--- src/rtl/instr_loader_pkg.sv ---
// Shared definitions for the instruction-memory loader: FSM encoding and word/address geometry.
package instr_loader_pkg;

    typedef enum logic [1:0] {
        ST_IDLE    = 2'd0,
        ST_COLLECT = 2'd1,
        ST_WRITE   = 2'd2,
        ST_DONE    = 2'd3
    } state_e;

    localparam int WORD_BYTES = 4;
    // Same byte step the PC uses between consecutive instructions.
    localparam int ADDR_STEP  = 4;

endpackage

--- src/rtl/instr_word_packer.sv ---
// Big-endian byte-to-word packer: shifts accepted bytes in MSB first and flags the byte that completes a word.
module instr_word_packer
    import instr_loader_pkg::*;
(
    input  logic        clk,
    input  logic        reset,
    input  logic        clear_i,
    input  logic        byte_en_i,
    input  logic [7:0]  byte_i,
    output logic [31:0] word_o,
    output logic        word_full_o
);

    logic [31:0] shift_q, shift_d;
    logic [1:0]  cnt_q, cnt_d;

    always_comb begin
        shift_d = shift_q;
        cnt_d   = cnt_q;
        if (clear_i) begin
            cnt_d = 2'd0;
        end else if (byte_en_i) begin
            shift_d = {shift_q[23:0], byte_i};
            cnt_d   = cnt_q + 2'd1;
        end
    end

    always_ff @(posedge clk) begin
        if (reset) begin
            shift_q <= '0;
            cnt_q   <= '0;
        end else begin
            shift_q <= shift_d;
            cnt_q   <= cnt_d;
        end
    end

    assign word_o      = shift_q;
    // Asserted in the cycle whose accepted byte is the last of the word.
    assign word_full_o = byte_en_i && !clear_i && (cnt_q == 2'(WORD_BYTES - 1));

endmodule

--- src/rtl/instr_loader.sv ---
// Instruction memory writer: assembles a byte stream into 32-bit words, writes them at PC-style
// byte addresses, holds busy during the load and pulses done at the end.
module instr_loader
    import instr_loader_pkg::*;
#(
    parameter int                MEM_WORDS = 64,
    parameter int                ADDR_W    = 32,
    parameter logic [ADDR_W-1:0] BASE_ADDR = '0,
    parameter int                CNT_W     = 7
) (
    input  logic              clk,
    input  logic              reset,
    input  logic              start,
    input  logic [CNT_W-1:0]  num_words,
    input  logic              byte_valid,
    input  logic [7:0]        byte_data,
    output logic              byte_ready,
    output logic              wr_en,
    output logic [ADDR_W-1:0] wr_addr,
    output logic [31:0]       wr_data,
    output logic              busy,
    output logic              done,
    output logic              overflow
);

    localparam logic [ADDR_W-1:0] STEP       = ADDR_W'(ADDR_STEP);
    localparam logic [ADDR_W-1:0] LIMIT_ADDR = BASE_ADDR + ADDR_W'(ADDR_STEP * MEM_WORDS);

    state_e            state_q;
    logic              byte_ready_q;
    logic              wr_en_q;
    logic [ADDR_W-1:0] wr_addr_q;
    logic              busy_q;
    logic              done_q;
    logic              overflow_q;
    logic [CNT_W-1:0]  num_q;
    logic [CNT_W-1:0]  words_q, words_d;

    logic        accept;
    logic        start_ok;
    logic        word_full;
    logic [31:0] word;

    assign accept   = byte_valid && byte_ready_q;
    assign start_ok = start && (state_q == ST_IDLE);
    assign words_d  = words_q + CNT_W'(1);

    instr_word_packer u_packer (
        .clk         (clk),
        .reset       (reset),
        .clear_i     (start_ok),
        .byte_en_i   (accept),
        .byte_i      (byte_data),
        .word_o      (word),
        .word_full_o (word_full)
    );

    always_ff @(posedge clk) begin
        if (reset) begin
            state_q      <= ST_IDLE;
            byte_ready_q <= 1'b0;
            wr_en_q      <= 1'b0;
            wr_addr_q    <= BASE_ADDR;
            busy_q       <= 1'b0;
            done_q       <= 1'b0;
            overflow_q   <= 1'b0;
            num_q        <= '0;
            words_q      <= '0;
        end else begin
            done_q  <= 1'b0;
            wr_en_q <= 1'b0;
            case (state_q)
                ST_IDLE: begin
                    if (start) begin
                        overflow_q <= 1'b0;
                        if (num_words != '0) begin
                            num_q        <= num_words;
                            words_q      <= '0;
                            wr_addr_q    <= BASE_ADDR;
                            busy_q       <= 1'b1;
                            byte_ready_q <= 1'b1;
                            state_q      <= ST_COLLECT;
                        end else begin
                            done_q  <= 1'b1;
                            state_q <= ST_DONE;
                        end
                    end
                end
                ST_COLLECT: begin
                    if (word_full) begin
                        byte_ready_q <= 1'b0;
                        state_q      <= ST_WRITE;
                        // Out-of-range words are swallowed so the byte stream stays word-aligned.
                        if (wr_addr_q >= LIMIT_ADDR) begin
                            overflow_q <= 1'b1;
                        end else begin
                            wr_en_q <= 1'b1;
                        end
                    end
                end
                ST_WRITE: begin
                    wr_addr_q <= wr_addr_q + STEP;
                    words_q   <= words_d;
                    if (words_d == num_q) begin
                        busy_q  <= 1'b0;
                        done_q  <= 1'b1;
                        state_q <= ST_DONE;
                    end else begin
                        byte_ready_q <= 1'b1;
                        state_q      <= ST_COLLECT;
                    end
                end
                ST_DONE: begin
                    state_q <= ST_IDLE;
                end
                default: begin
                    state_q <= ST_IDLE;
                end
            endcase
        end
    end

    assign byte_ready = byte_ready_q;
    assign wr_en      = wr_en_q;
    assign wr_addr    = wr_addr_q;
    assign wr_data    = word;
    assign busy       = busy_q;
    assign done       = done_q;
    assign overflow   = overflow_q;

endmodule

--- config.mk ---
export PLATFORM = asap7
export DESIGN_NAME = instr_loader
export DESIGN_NICKNAME = d
export VERILOG_FILES = /design/src/rtl/instr_loader_pkg.sv /design/src/rtl/instr_word_packer.sv /design/src/rtl/instr_loader.sv
export SDC_FILE = /design/constraint.sdc
export NUM_CORES = 1
export LEC_CHECK = 0
export ABC_AREA = 1
export BUFFER_PORTS_ARGS = -buffer_cell BUFx2_ASAP7_75t_R
export CAP_MARGIN = 20
export CORE_MARGIN = 2.5
export CORE_UTILIZATION = 45
export CORNER = BC
export CTS_CLUSTER_SIZE = 16
export DETAILED_ROUTE_END_ITERATION = 12
export PLACE_DENSITY = 0.78
export SLEW_MARGIN = 20
export SYNTH_ARGS = -nofsm -noshare
export SYNTH_HDL_FRONTEND = slang
export SYNTH_SLANG_ARGS = --single-unit
--- constraint.sdc ---
# times in ps, capacitances in fF
create_clock -name clk -period 620 [get_ports clk]
set_clock_uncertainty 15 [all_clocks]
set_input_delay 62 -clock clk [delete_from_list [all_inputs] [get_ports clk]]
set_output_delay 62 -clock clk [all_outputs]
set_load 2 [all_outputs]
# ---- Yosys cells after proc, flatten, opt, wreduce, memory -nomap -nowiden
# Cells that the tools add are included.
dict set report totals {
  reg_bits 87
  input_bits 19
  output_inout_bits 69
}
dict set report classes {
  n_addsub 3
  n_lt_le_gt_ge 1
  eq_ne 11
  muxes 27
  n_bitwise 3
  n_reduce_logical 19
}
# op n
set ops {}
lappend ops {{$mux W32} 2}
lappend ops {{$pmux W32 S2} 1}
lappend ops {{$add A32 B3 Y32 const B} 1}
lappend ops {{$ge A32 B9 Y1 const B} 1}
lappend ops {{$mux W7} 2}
lappend ops {{$pmux W7 S2} 1}
lappend ops {{$mux W1} 12}
lappend ops {{$mux W2} 4}
lappend ops {{$ne A2 B2 Y1 const B} 4}
lappend ops {{$pmux W2 S4} 1}
lappend ops {{$reduce_and A4 Y1} 2}
lappend ops {{$add A7 B1 Y7 const B} 1}
lappend ops {{$eq A7 B7 Y1} 1}
lappend ops {{$reduce_bool A7 Y1} 1}
lappend ops {{$eq A2 B2 Y1 const B} 3}
lappend ops {{$pmux W1 S2} 3}
lappend ops {{$reduce_and A3 Y1} 2}
lappend ops {{$reduce_and A5 Y1} 1}
lappend ops {{$logic_and A1 B1 Y1} 4}
lappend ops {{$ne A2 B1 Y1 const B} 2}
lappend ops {{$reduce_and A2 Y1} 2}
lappend ops {{$reduce_bool A2 Y1} 2}
lappend ops {{$not A1 Y1} 3}
lappend ops {{$pmux W1 S3} 1}
lappend ops {{other kinds (7)} 7}

# ---- Depth between registers and ports, before layout
# Gate-level depths: netlist (run 1).
dict set report depth {
  depth_word 7
  mapped_depth 11
}

# ---- Modules after synthesis
# From an unflattened synthesis (run 1), not the netlist that was laid out.
dict set report hier_totals {
  cells_unflattened 594
  area_unflattened_um2 71.602
}
# module instances cells_per_inst area_per_inst_um2 seq_area_each_um2
set by_module_without_submodules {}
lappend by_module_without_submodules {instr_loader 1 406 47.560 14.872}
lappend by_module_without_submodules {instr_word_packer 1 188 24.042 9.914}

# ---- Least setup slack after synthesis (run 1)
# OpenSTA, ideal clock, no wires.
dict set report synth_timing {
  kind {input port to flip-flop}
  from {input port num_words[6]}
  to {register words_q[6]}
  setup_time_ps 15.0
  arrival_ps 208.1
  path_slack_ps 381.9
  stages 9
  cell_sequence {OR3x1 -> NOR2x1 -> AND2x2 -> NOR2x2 -> INVx2 -> BUFx3 -> BUFx3 -> AO21x1 -> AND2x2}
}
dict set report synth_via {
  elab_chain_len 3
}
# item line
set synth_rtl {}
lappend synth_rtl {{start, declared} instr_loader.sv:14} ;# input logic [CNT_W-1:0] num_words,
lappend synth_rtl {{$reduce_bool A7 Y1} instr_loader.sv:76} ;# if (num_words != '0) begin
lappend synth_rtl {{$ne A2 B1 Y1 (no source line)} -}
lappend synth_rtl {{$reduce_and A3 Y1 (no source line)} -}
lappend synth_rtl {{end signal, assigned} instr_loader.sv:103} ;# words_q <= words_d;
lappend synth_rtl {{end, declared} instr_loader.sv:37} ;# logic [CNT_W-1:0] words_q, words_d;
# Every way passes these cells.
# A chain may end at the register's enable or synchronous reset.

# ---- Final worst setup path (run 1)
dict set report layout_timing {
  from {register state_q[0]}
  to {register wr_addr_q[9], in the netlist wr_addr[9]}
}
dict set report layout_via {
  elab_chain_len 3
  elab_cells_between_ends 7
  cone_classes {eq/ne: 3; mux: 1; reduce/logical: 3}
}
# item line
set layout_rtl {}
lappend layout_rtl {{start, declared} instr_loader.sv:29} ;# state_e state_q;
lappend layout_rtl {{start signal, assigned} instr_loader.sv:60} ;# state_q <= ST_IDLE;
lappend layout_rtl {{start signal, assigned} instr_loader.sv:82} ;# state_q <= ST_COLLECT;
lappend layout_rtl {{start signal, assigned} instr_loader.sv:85} ;# state_q <= ST_DONE;
lappend layout_rtl {{$eq A2 B2 Y1 or $logic_not A2 Y1 (tied branches)} instr_loader.sv:72} ;# case (state_q)
lappend layout_rtl {{$reduce_bool A2 Y1 (no source line), or another cell as far along} -}
lappend layout_rtl {{$reduce_and A3 Y1 (no source line)} -}
lappend layout_rtl {{end signal, assigned} instr_loader.sv:102} ;# wr_addr_q <= wr_addr_q + STEP;
lappend layout_rtl {{end, declared} instr_loader.sv:32} ;# logic [ADDR_W-1:0] wr_addr_q;
# Parallel ways exist; a longest one is shown, timed or not.

==> metrics.csv, run 1 <==
stage,metric,value,unit
cells_and_area,ANT cells,0,
global_route,Global Route Usage Sum,5.899,%
timing,Setup TNS,0,ps
timing,Worst Tran Pin Value,214.6,ps
clock_tree,clock slew seen by the registers of the worst setup and hold paths,21,ps
placement,port buffer count,85,
timing,crit path time final,306.0,ps
critical_path,CP Class,reg -> reg,
cells_and_area,"commonest non-fill, non-tap cells in the layout","103 x INVx1, 85 x DFFHQNx1, 85 x BUFx2",
clock_tree,TritonCTS clock tree,built,
global_route,vias in the first global route,4615,
placement,DP HPWL,1136,microns
cells_and_area,layout cell share with drive strength beyond 1,32.03,%
routing,total number of vias,4850,
synthesis,Mapped Cells,560,
routing,DRC,0,
critical_path,"Max FO, Critical Path",17,
die,Std-Cell Rows,44,
routing,drt via density,6.690,
critical_path,biggest cell delay along the critical path,48,ps
synthesis,Yosys cell types,33,
global_route,largest net degree at the start of global routing,65,
cells_and_area,Multi-input gate area,35.23,sq um
die,die width,17.18,microns
power_and_ir_drop,Leak,47.69,nW
placement,placer congestion estimate,0.5732,
synthesis,register area share after synthesis,37.10,%
clock_tree,post-CTS setup buffers,0,
power_and_ir_drop,Total Power,0.4702,mW
timing,final setup fails,0,
timing,fin crit share,49.36,%
critical_path,Setup crit end kind,flop,
critical_path,crit path launch type,flop,
critical_path,"Cell Chain, Critical Path","INVx1, NOR2x1, INVx1, NAND2x2, AND2x4, INVx2, AO21x1, AOI21x1",
clock_tree,"Hold-fix buffers, CTS",0,
clock_tree,CTS Buffer Depth,2,
critical_path,CP required,645,ps
synthesis,Synth Area per Inst,0.1193,sq um
run_status,status,completed,
synthesis,Synth Cell Area,66.81,sq um
global_route,GR Overflow Total,0,
timing,fin. max-slew vios,0,
clock_tree,clock root buffer,BUFx4,
global_route,first-pass GRT wire length,2273,microns
cells_and_area,layout filler cell count,747,
timing,Peak Freq,3268,MHz
die,I/O pin count,88,
timing,RSZ-0062 raised after global routing,false,
placement,placed cell count,709,
power_and_ir_drop,Pwr Density,6150,nW/um^2
clock_tree,Num CTS Buffers,9,
critical_path,CP max-delay cell,NOR2x1,
cells_and_area,final std cells w/o fill,725,
routing,WL/cell,1.993,microns
clock_tree,post-cts resize count,0,
job,Max Cap Viol,0,
die,Starting Density,46.49,%
clock_tree,Clock H-tree levels,3,
synthesis,#FFs+latches synth,85,
timing,worst relative slew slack,32.92,%
timing,Hold WS,13.89,ps
die,core area,143.7,sq um
cells_and_area,area grow syn2layout,14.43,%
timing,Final Hold Fails,0,
critical_path,most frequent cell on the critical path,INVx1,
clock_tree,# clock sinks,85,
die,Die Y,17.18,microns
routing,Final ANT Viol Nets,0,
die,die area,295.3,sq um
cells_and_area,NumNets Final,653,
cells_and_area,Register Area,24.79,sq um
hold_path,HP Class,in -> reg,
power_and_ir_drop,worst vdd ir,1.789,mV
clock_tree,"Clk Latency, worst-skew pair",49,ps
critical_path,"Arr. time, crit path",331,ps
cells_and_area,"commonest non-fill, non-tap cell in the layout",INVx1,
routing,drt pass-1 iters,4,
routing,1st-iter DRT viols,154,
routing,WL final,1445,microns
synthesis,Ys Warns,1,
[cells in the mapped netlist]
cell type	count	area share [%]
AND2x2	22	2.9
AND3x1	26	3.4
DFFHQNx1	85	37
INVx2	3	0.26
OAI21x1	17	3.0
AND4x1	7	1.1
XOR2x2	4	0.96
OA21x2	15	2.3
INVx1	103	6.7
OR2x2	1	0.13
AO32x1	1	0.17
OR3x1	2	0.26
BUFx6f	2	0.44
NAND2x2	6	1.3
NOR2x1	40	5.2
OR5x1	2	0.35
NAND2x1	75	9.8
BUFx3	3	0.39
NAND3x2	1	0.44
AOI21x1	22	3.8
AO21x1	19	2.5
BUFx2	20	2.2
NAND3x1	5	1.2
AND2x4	1	0.22
XNOR2x2	1	0.24
AND5x1	3	0.52
OA211x2	43	7.5
OR4x1	18	2.7
NOR2x2	4	0.87
TIELOx1	1	0.065
INVx6	1	0.17
AOI211x1	1	0.26
NOR3x1	6	1.4
[layout make-up]
class	instances	share of cell area [%]
Clock buffer	12	2.918
Clock inverter	2	0.2670
Inverter	107	6.275
Multi-Input combinational cell	342	46.08
Sequential cell	85	32.42
Tap cell	88	3.357
Tie cell	2	0.1144
Timing Repair Buffer	87	8.564
[cells by family after synthesis]
kind of cell	count (synthesis)	synth area share (%)
compound gates	118	19.53
xor+xnor	5	1.200
buf+inv	132	10.19
flops	85	37.10
other cells	1	0.06547
simple gates	219	31.91
[report_power, final]
| group | internal, mW | switching, mW | total (mW) |
|---|---|---|---|
| Clock | 0.101 | 0.0771 | 0.179 |
| Sequential | 0.218 | 0.00727 | 0.225 |
| Combinational | 0.0287 | 0.0377 | 0.0665 |
| Total | 0.348 | 0.122 | 0.470 |
[stage by stage]
step	instance area, sq um	worst slack [ps]	util (%)
global route	76.44	303.8	53.20
CTS	76.09	318.2	52.95
floorplan	66.85	381.9	-
finish	76.44	314.0	53.20
detailed placement	73.66	294.3	51.26
global placement	73.66	297.7	51.26
[path summary, 6_finish.rpt]
kind | start | end | slack [ps] | cells after the start
setup / recovery | state_q[0] | wr_addr[9] | 314 | 8
hold / removal | num_words[2] | num_q[2] | 14 | 2
hold reg to reg | byte_ready | byte_ready | 22 | 1
setup reg to reg | state_q[0] | wr_addr[9] | 314 | 8
[critical path: cells and delay by family, from the launching register on]
kind                   cells  cell delay [ps]
AOI/OAI and AO/OA          2               30
and+or+nand+nor            3              115
buffers and inverters      3               77
DFF                        1               47
[registers in the layout, indices dropped and copies added, names as in the netlist]
name	flops
u_packer.cnt_q	2
state_q	2
done	1
busy	1
num_q	7
u_packer.word_o	32
wr_addr	30
wr_en	1
words_q	7
overflow	1
byte_ready	1
[metal layers]
layer  global-route usage, %  up-vias  routed length [microns]
M5                     2.090        0                       67
M1                         -     1963                        -
M7                         0        -                        0
M6                         0        0                        0
M4                     3.446       71                      160
M2                     11.31     2561                      508
M3                     11.90      255                      708
(Power assumes the default switching activity.)
==> run 2, diff against run 1 <==
- clock period: 620 -> 300 ps (I/O delays scaled with it)
==> run 2 against run 1 <==
Compared with the run above: combinational power rose by 130%; cell area is 3.6% higher; critical path depth is 1 higher; utilization increased by 1.9 points; register-to-register slack worse by 260 ps; sequential cell count unchanged; sequential power is 110% higher; clock power is 82% higher; die area did not move; first-iteration DRC count rose by 0.65%; clock-buffer cell count did not move; hold slack worse by 10 ps; critical path type unchanged; critical endpoint is now wr_addr[18].
==> metrics.csv, run 2 (synthesis results as in run 1) <==
stage,metric,value,unit,change
timing,worst relative slew slack,69.75,%,+37 points
die,core area,143.7,sq um,unchanged
critical_path,CP Class,reg -> reg,,
global_route,Global Route Usage Sum,6.197,%,+0.30 points
critical_path,reg2reg path depth,9,,+1
routing,WL final,1521,microns,+5.3%
placement,port buffer count,85,,unchanged
clock_tree,"Clk Latency, worst-skew pair",50,ps,about the same
critical_path,"Cell Chain, Critical Path","INVx1, AO21x1, NOR2x2, INVx2, NOR2x1, INVx1, NOR2x1, AOI21x1, OA21x2",,
clock_tree,Num CTS Buffers,9,,unchanged
routing,Final ANT Viol Nets,0,,unchanged
critical_path,"Max FO, Critical Path",9,,-8
clock_tree,# clock sinks,85,,unchanged
clock_tree,TritonCTS clock tree,built,,
cells_and_area,NumNets Final,695,,+6.4%
critical_path,Reg-to-Reg End,wr_addr[18],,
timing,Worst Tran Pin Value,96.81,ps,-117.8 ps
routing,WL/cell,1.978,microns,-0.76%
job,Max Cap Viol,0,,unchanged
global_route,vias in the first global route,4913,,+6.5%
timing,final setup fails,0,,unchanged
cells_and_area,ANT cells,0,,unchanged
global_route,largest net degree at the start of global routing,54,,-17%
power_and_ir_drop,worst vdd ir,2.939,mV,+64%
cells_and_area,layout cell share with drive strength beyond 1,36.42,%,+4.4 points
critical_path,Critical Path Start,state_q[0],,
timing,Hold WS,3.800,ps,-10.09 ps
clock_tree,CTS Buffer Depth,2,,unchanged
die,Std-Cell Rows,44,,unchanged
die,Die Y,17.18,microns,unchanged
clock_tree,"Hold-fix buffers, CTS",35,,+35
clock_tree,clock root buffer,BUFx4,,
clock_tree,post-CTS setup buffers,0,,unchanged
clock_tree,post-cts resize count,0,,unchanged
cells_and_area,"commonest non-fill, non-tap cell in the layout",BUFx2,,
cells_and_area,Util after Layout,55.10,%,+1.9 points
routing,1st-iter DRT viols,155,,+0.65%
critical_path,Setup crit end kind,flop,,
die,die width,17.18,microns,unchanged
timing,crit path time final,246.0,ps,-60.03 ps
hold_path,HP Class,in -> reg,,
timing,RSZ-0062 raised after global routing,false,,
cells_and_area,"commonest non-fill, non-tap cells in the layout","120 x BUFx2, 103 x INVx1, 85 x DFFHQNx1",,
placement,placer congestion estimate,0.5721,,-0.19%
die,Starting Density,46.49,%,unchanged
global_route,first-pass GRT wire length,2384,microns,+4.9%
timing,PnR worst setup slack,54.02,ps,-260.0 ps
die,die area,295.3,sq um,unchanged
cells_and_area,layout filler cell count,746,,-0.13%
run_status,status,completed,,
critical_path,CP required,328,ps,-317 ps
critical_path,CP top delay family,simple AND/OR/NAND/NOR gates,,
placement,pre-CTS setup slack,46.89,ps,-247.4 ps
critical_path,r2r setup slk,54,ps,-260 ps
global_route,GR Overflow Total,0,,unchanged
timing,Final Hold Fails,0,,unchanged
critical_path,"Buf+Inv Stages, Crit Path",3,,unchanged
critical_path,crit path launch type,flop,,
timing,fin crit share,81.99,%,+33 points
critical_path,CP max-delay cell,DFFHQNx1,,
routing,drt via density,6.655,,-0.51%
timing,Peak Freq,4065,MHz,+24%
critical_path,r2r startpoint,state_q[0],,
timing,Setup TNS,0,ps,unchanged
critical_path,CP endpoint,wr_addr[18],,
critical_path,Crit path depth,9,,+1
critical_path,biggest cell delay along the critical path,45,ps,-3 ps
routing,total number of vias,5118,,+5.5%
placement,DP HPWL,1164,microns,+2.4%
power_and_ir_drop,Pwr Density,11860,nW/um^2,+93%
clock_tree,Clock H-tree levels,3,,unchanged
cells_and_area,max reg flops,32,,unchanged
power_and_ir_drop,Leak,49.51,nW,+3.8%
clock_tree,clock slew seen by the registers of the worst setup and hold paths,22,ps,+2 ps
routing,DRC,0,,unchanged
die,I/O pin count,88,,unchanged
cells_and_area,area grow syn2layout,18.53,%,
critical_path,"Arr. time, crit path",274,ps,-57 ps
timing,fin. max-slew vios,0,,unchanged
routing,drt pass-1 iters,4,,unchanged
==> run 2: worst min path at each step <==
stage	from	end	depth (start not counted)
floorplan	overflow	overflow	1
global placement	overflow	overflow	1
detailed placement	overflow	overflow	1
CTS	byte_valid	u_packer.cnt_q[0]	4
global route	byte_valid	u_packer.cnt_q[0]	4
finish	byte_valid	u_packer.cnt_q[0]	4
==> run 2: layout make-up <==
cell class              instances  area [sq um]  area share (%)
flip-flops and latches         85         24.79           31.30
tie cells                       2       0.08748          0.1105
clock inverters                 4        0.4228          0.5340
repair buffers                129         9.594           12.12
clock buffers                  12         1.706           2.154
multi-input cells             342         35.23           44.49
inverters                     107         4.797           6.058
well taps                      88         2.566           3.241
==> run 2: worst min-delay path, delay by kind of cell <==
family	cells	cell delay, ps
and+or+nand+nor	1	12
buffers and inverters	2	25
AOI/OAI and AO/OA	1	14
==> run 2: per-stage QoR <==
stage          instances  total power, mW  area [sq um]
2_1_floorplan        561           0.5911         66.85
3_3_place_gp         718           0.6197         74.50
3_5_place_dp         718           0.6214         74.50
4_1_cts              769           0.9423         79.18
5_1_grt              769           0.9626         79.18
6_report             769           0.9393         79.18
==> run 2: layer usage <==
layer  global-route usage, %  wire, microns  up-vias
M1                         -              -     2048
M2                     11.67            514     2668
M3                     12.83            755      318
M4                     3.355            181       84
M5                     2.265             70        0
M6                         0              0        0
M7                         0              0        -
==> run 2: report_power, final <==
part / switching, mW / internal [mW] / total [mW]
sequential: 0.0142 / 0.450 / 0.464
clock: 0.167 / 0.158 / 0.325
combinational: 0.0836 / 0.0667 / 0.150
==> run 3, diff against run 2 <==
- PLACE_DENSITY: 0.78 -> 0.8
- clock period: 300 -> 210 ps (I/O delays scaled with it)
==> run 3 against run 2 <==
Compared with the run above: the run now ends with setup timing unresolved; largest power group unchanged; total power grew 45%; first-iteration DRC count shrank 43%; routed wire length grew 4.2%; sequential cell count is the same; largest cell class unchanged; hold slack lost 2.3 ps; global-route usage grew 0.17 points; sequential share of layout area shrank 2.9 points; maximum frequency grew 14%; cell area grew 10%.
==> metrics.csv, run 3 (synthesis results as in run 1) <==
stage,metric,value,unit,change
routing,M3 WL,815,microns,+7.9%
timing,Final Hold Fails,0,,unchanged
placement,port buffer count,85,,unchanged
routing,drt pass-1 iters,4,,unchanged
timing,Peak Freq,4642,MHz,+14%
die,Std-Cell Rows,44,,unchanged
power_and_ir_drop,Total Power,1.358,mW,+45%
clock_tree,CTS Buffer Depth,2,,unchanged
critical_path,CP max-delay cell,DFFHQNx1,,
cells_and_area,Util after Layout,60.64,%,+5.5 points
routing,Final ANT Viol Nets,0,,unchanged
critical_path,"Max FO, Critical Path",5,,-4
power_and_ir_drop,Pint,0.9594,mW,+42%
routing,DRC,0,,unchanged
timing,crit path time final,215.4,ps,-30.54 ps
critical_path,most frequent cell on the critical path,NOR2x1,,
routing,total number of vias,5465,,+6.8%
critical_path,CP top delay family,simple AND/OR/NAND/NOR gates,,
critical_path,Setup crit end kind,flop,,
critical_path,crit path launch type,flop,,
power_and_ir_drop,Reg power frac,48.8,%,-0.6 points
timing,Worst Tran Pin Value,46.45,ps,-50.36 ps
clock_tree,Num CTS Buffers,9,,unchanged
routing,drt via density,6.452,,-3.1%
die,Die Y,17.18,microns,unchanged
timing,fin. max-slew vios,0,,unchanged
die,Starting Density,46.49,%,unchanged
power_and_ir_drop,Sw Pwr,0.3985,mW,+50%
critical_path,Critical Path Start,words_q[1],,
clock_tree,TritonCTS clock tree,built,,
run_status,violated checks,setup timing,,
critical_path,biggest cell delay along the critical path,48,ps,+3 ps
placement,pre-CTS setup slack,-9.693,ps,-56.58 ps
power_and_ir_drop,Pwr Density,15580,nW/um^2,+31%
critical_path,"Cell Chain, Critical Path","BUFx3, XOR2x2, NOR2x1, OAI21x1, NOR2x1, NAND2x2, NOR2x2, NAND3x2, AND3x1, NOR2x1",,
cells_and_area,layout cell share with drive strength beyond 1,44.27,%,+7.9 points
routing,WL/cell,1.871,microns,-5.4%
critical_path,"Arr. time, crit path",249,ps,-25 ps
run_status,status,"finished, violations left",,
cells_and_area,layout filler cell count,673,,-9.8%
power_and_ir_drop,worst vdd ir,5.121,mV,+74%
cells_and_area,"commonest non-fill, non-tap cells in the layout","134 x BUFx2, 99 x INVx1, 85 x DFFHQNx1",,
hold_path,HP Class,in -> reg,,
global_route,vias in the first global route,5264,,+7.1%
die,core area,143.7,sq um,unchanged
power_and_ir_drop,Switching Share,29.35,%,+1.1 points
placement,DP HPWL,1211,microns,+4.0%
critical_path,r2r startpoint,words_q[1],,
cells_and_area,area grow syn2layout,30.44,%,
global_route,largest net degree at the start of global routing,27,,-50%
power_and_ir_drop,Clock Power Share,33.2,%,-1.4 points
clock_tree,"Clk Latency, worst-skew pair",50,ps,about the same
global_route,first-pass GRT wire length,2493,microns,+4.6%
routing,WL final,1585,microns,+4.2%
cells_and_area,"commonest non-fill, non-tap cell in the layout",BUFx2,,
critical_path,"Buf+Inv Stages, Crit Path",1,,-2
die,die width,17.18,microns,unchanged
critical_path,CP required,244,ps,-84 ps
power_and_ir_drop,Comb pwr share,18.0,%,+2.0 points
global_route,Global Route Usage Sum,6.369,%,+0.17 points
placement,placed cell count,771,,+7.4%
clock_tree,clock slew seen by the registers of the worst setup and hold paths,22,ps,about the same
routing,1st-iter DRT viols,88,,-43%
clock_tree,# clock sinks,85,,unchanged
power_and_ir_drop,Leak,59.19,nW,+20%
hold_path,Hold Startpoint,start,,
global_route,GR Overflow Total,0,,unchanged
die,die area,295.3,sq um,unchanged
cells_and_area,NumNets Final,773,,+11%
placement,placer congestion estimate,0.5762,,+0.72%
timing,fin crit share,102.6,%,+21 points
clock_tree,Clock H-tree levels,3,,unchanged
cells_and_area,max reg flops,32,,unchanged
critical_path,CP Class,reg -> reg,,
routing,WL M2,526,microns,+2.3%
clock_tree,clock root buffer,BUFx4,,
cells_and_area,final std cells w/o fill,847,,+10%
timing,RSZ-0062 raised after global routing,true,,
cells_and_area,ANT cells,0,,unchanged
die,I/O pin count,88,,unchanged
job,Max Cap Viol,0,,unchanged
routing,M4 wire length,184,microns,+1.7%
timing,PnR worst setup slack,-5.442,ps,-59.46 ps
timing,final setup fails,4,,+4
timing,worst relative slew slack,85.48,%,+16 points
run 3: cell types whose count changed in the layout (fill, tap and decap cells not counted), sizes merged:
cell     change
INV          -2
BUF         +77
CKINVDC      +3
run 3: worst reg2reg max path: stages (launching register included):
cell and delay, ps:
DFFHQNx1 48, BUFx3 23, XOR2x2 28, NOR2x1 9, OAI21x1 11, NOR2x1 14, NAND2x2 11, NOR2x2 11
NAND3x2 14, AND3x1 23, NOR2x1 8
run 3: metal layers:
layer | vias up | part of all wire, % | global-route usage, %
M7 | - | 0 | 0
M5 | 0 | 3.7 | 1.914
M1 | 2203 | - | -
M4 | 75 | 12 | 3.237
M2 | 2883 | 33 | 11.74
M3 | 304 | 51 | 13.87
M6 | 0 | 0 | 0
run 3: cell type report:
cell class              instances  area [sq um]  share of cell area, %
multi-input cells             342         35.66                  40.92
tie cells                       2       0.08748                 0.1004
inverters                     107         4.855                  5.571
flip-flops and latches         85         24.79                  28.44
well taps                      88         2.566                  2.945
clock inverters                 5         1.181                  1.355
clock buffers                  11         1.473                  1.690
repair buffers                207         16.53                  18.97
run 3: path summary, 6_finish.rpt:
check | to | slack, ps | depth (start not counted)
worst max register to register | state_q[1] | -5 | 10
worst max-delay path | state_q[1] | -5 | 10
worst min-delay path | overflow | 1 | 6
worst min register to register | byte_ready | 22 | 1
run 3: stage by stage:
step	setup TNS, ps	hold WS, ps	cell area, sq um
3_3_place_gp	-5.148	21.22	79.46
2_1_floorplan	-24.67	11.20	66.91
5_1_grt	-35.32	0.3055	87.14
4_1_cts	-3.835	0.02330	86.15
3_5_place_dp	-19.09	21.37	79.46
6_report	-8.886	1.478	87.14
run 3: what timing repair did:
action / in CTS / in global routing
setup buffers: 3 / 8
hold buffers: 49 / 0
gates resized for setup: 3 / 6
pin swaps: 0 / 7
setup endpoints to repair: 3 / 18
hold endpoints to repair: 28 / 0
run 3: power by group through the flow:
stage               clock (mW)  combinational (mW)  sequential, mW
finish                   0.451               0.245           0.662
global route             0.474               0.256           0.664
CTS                      0.453               0.241           0.663
detailed placement           0               0.217           0.687
global placement             0               0.216           0.687
floorplan                    0               0.160           0.685
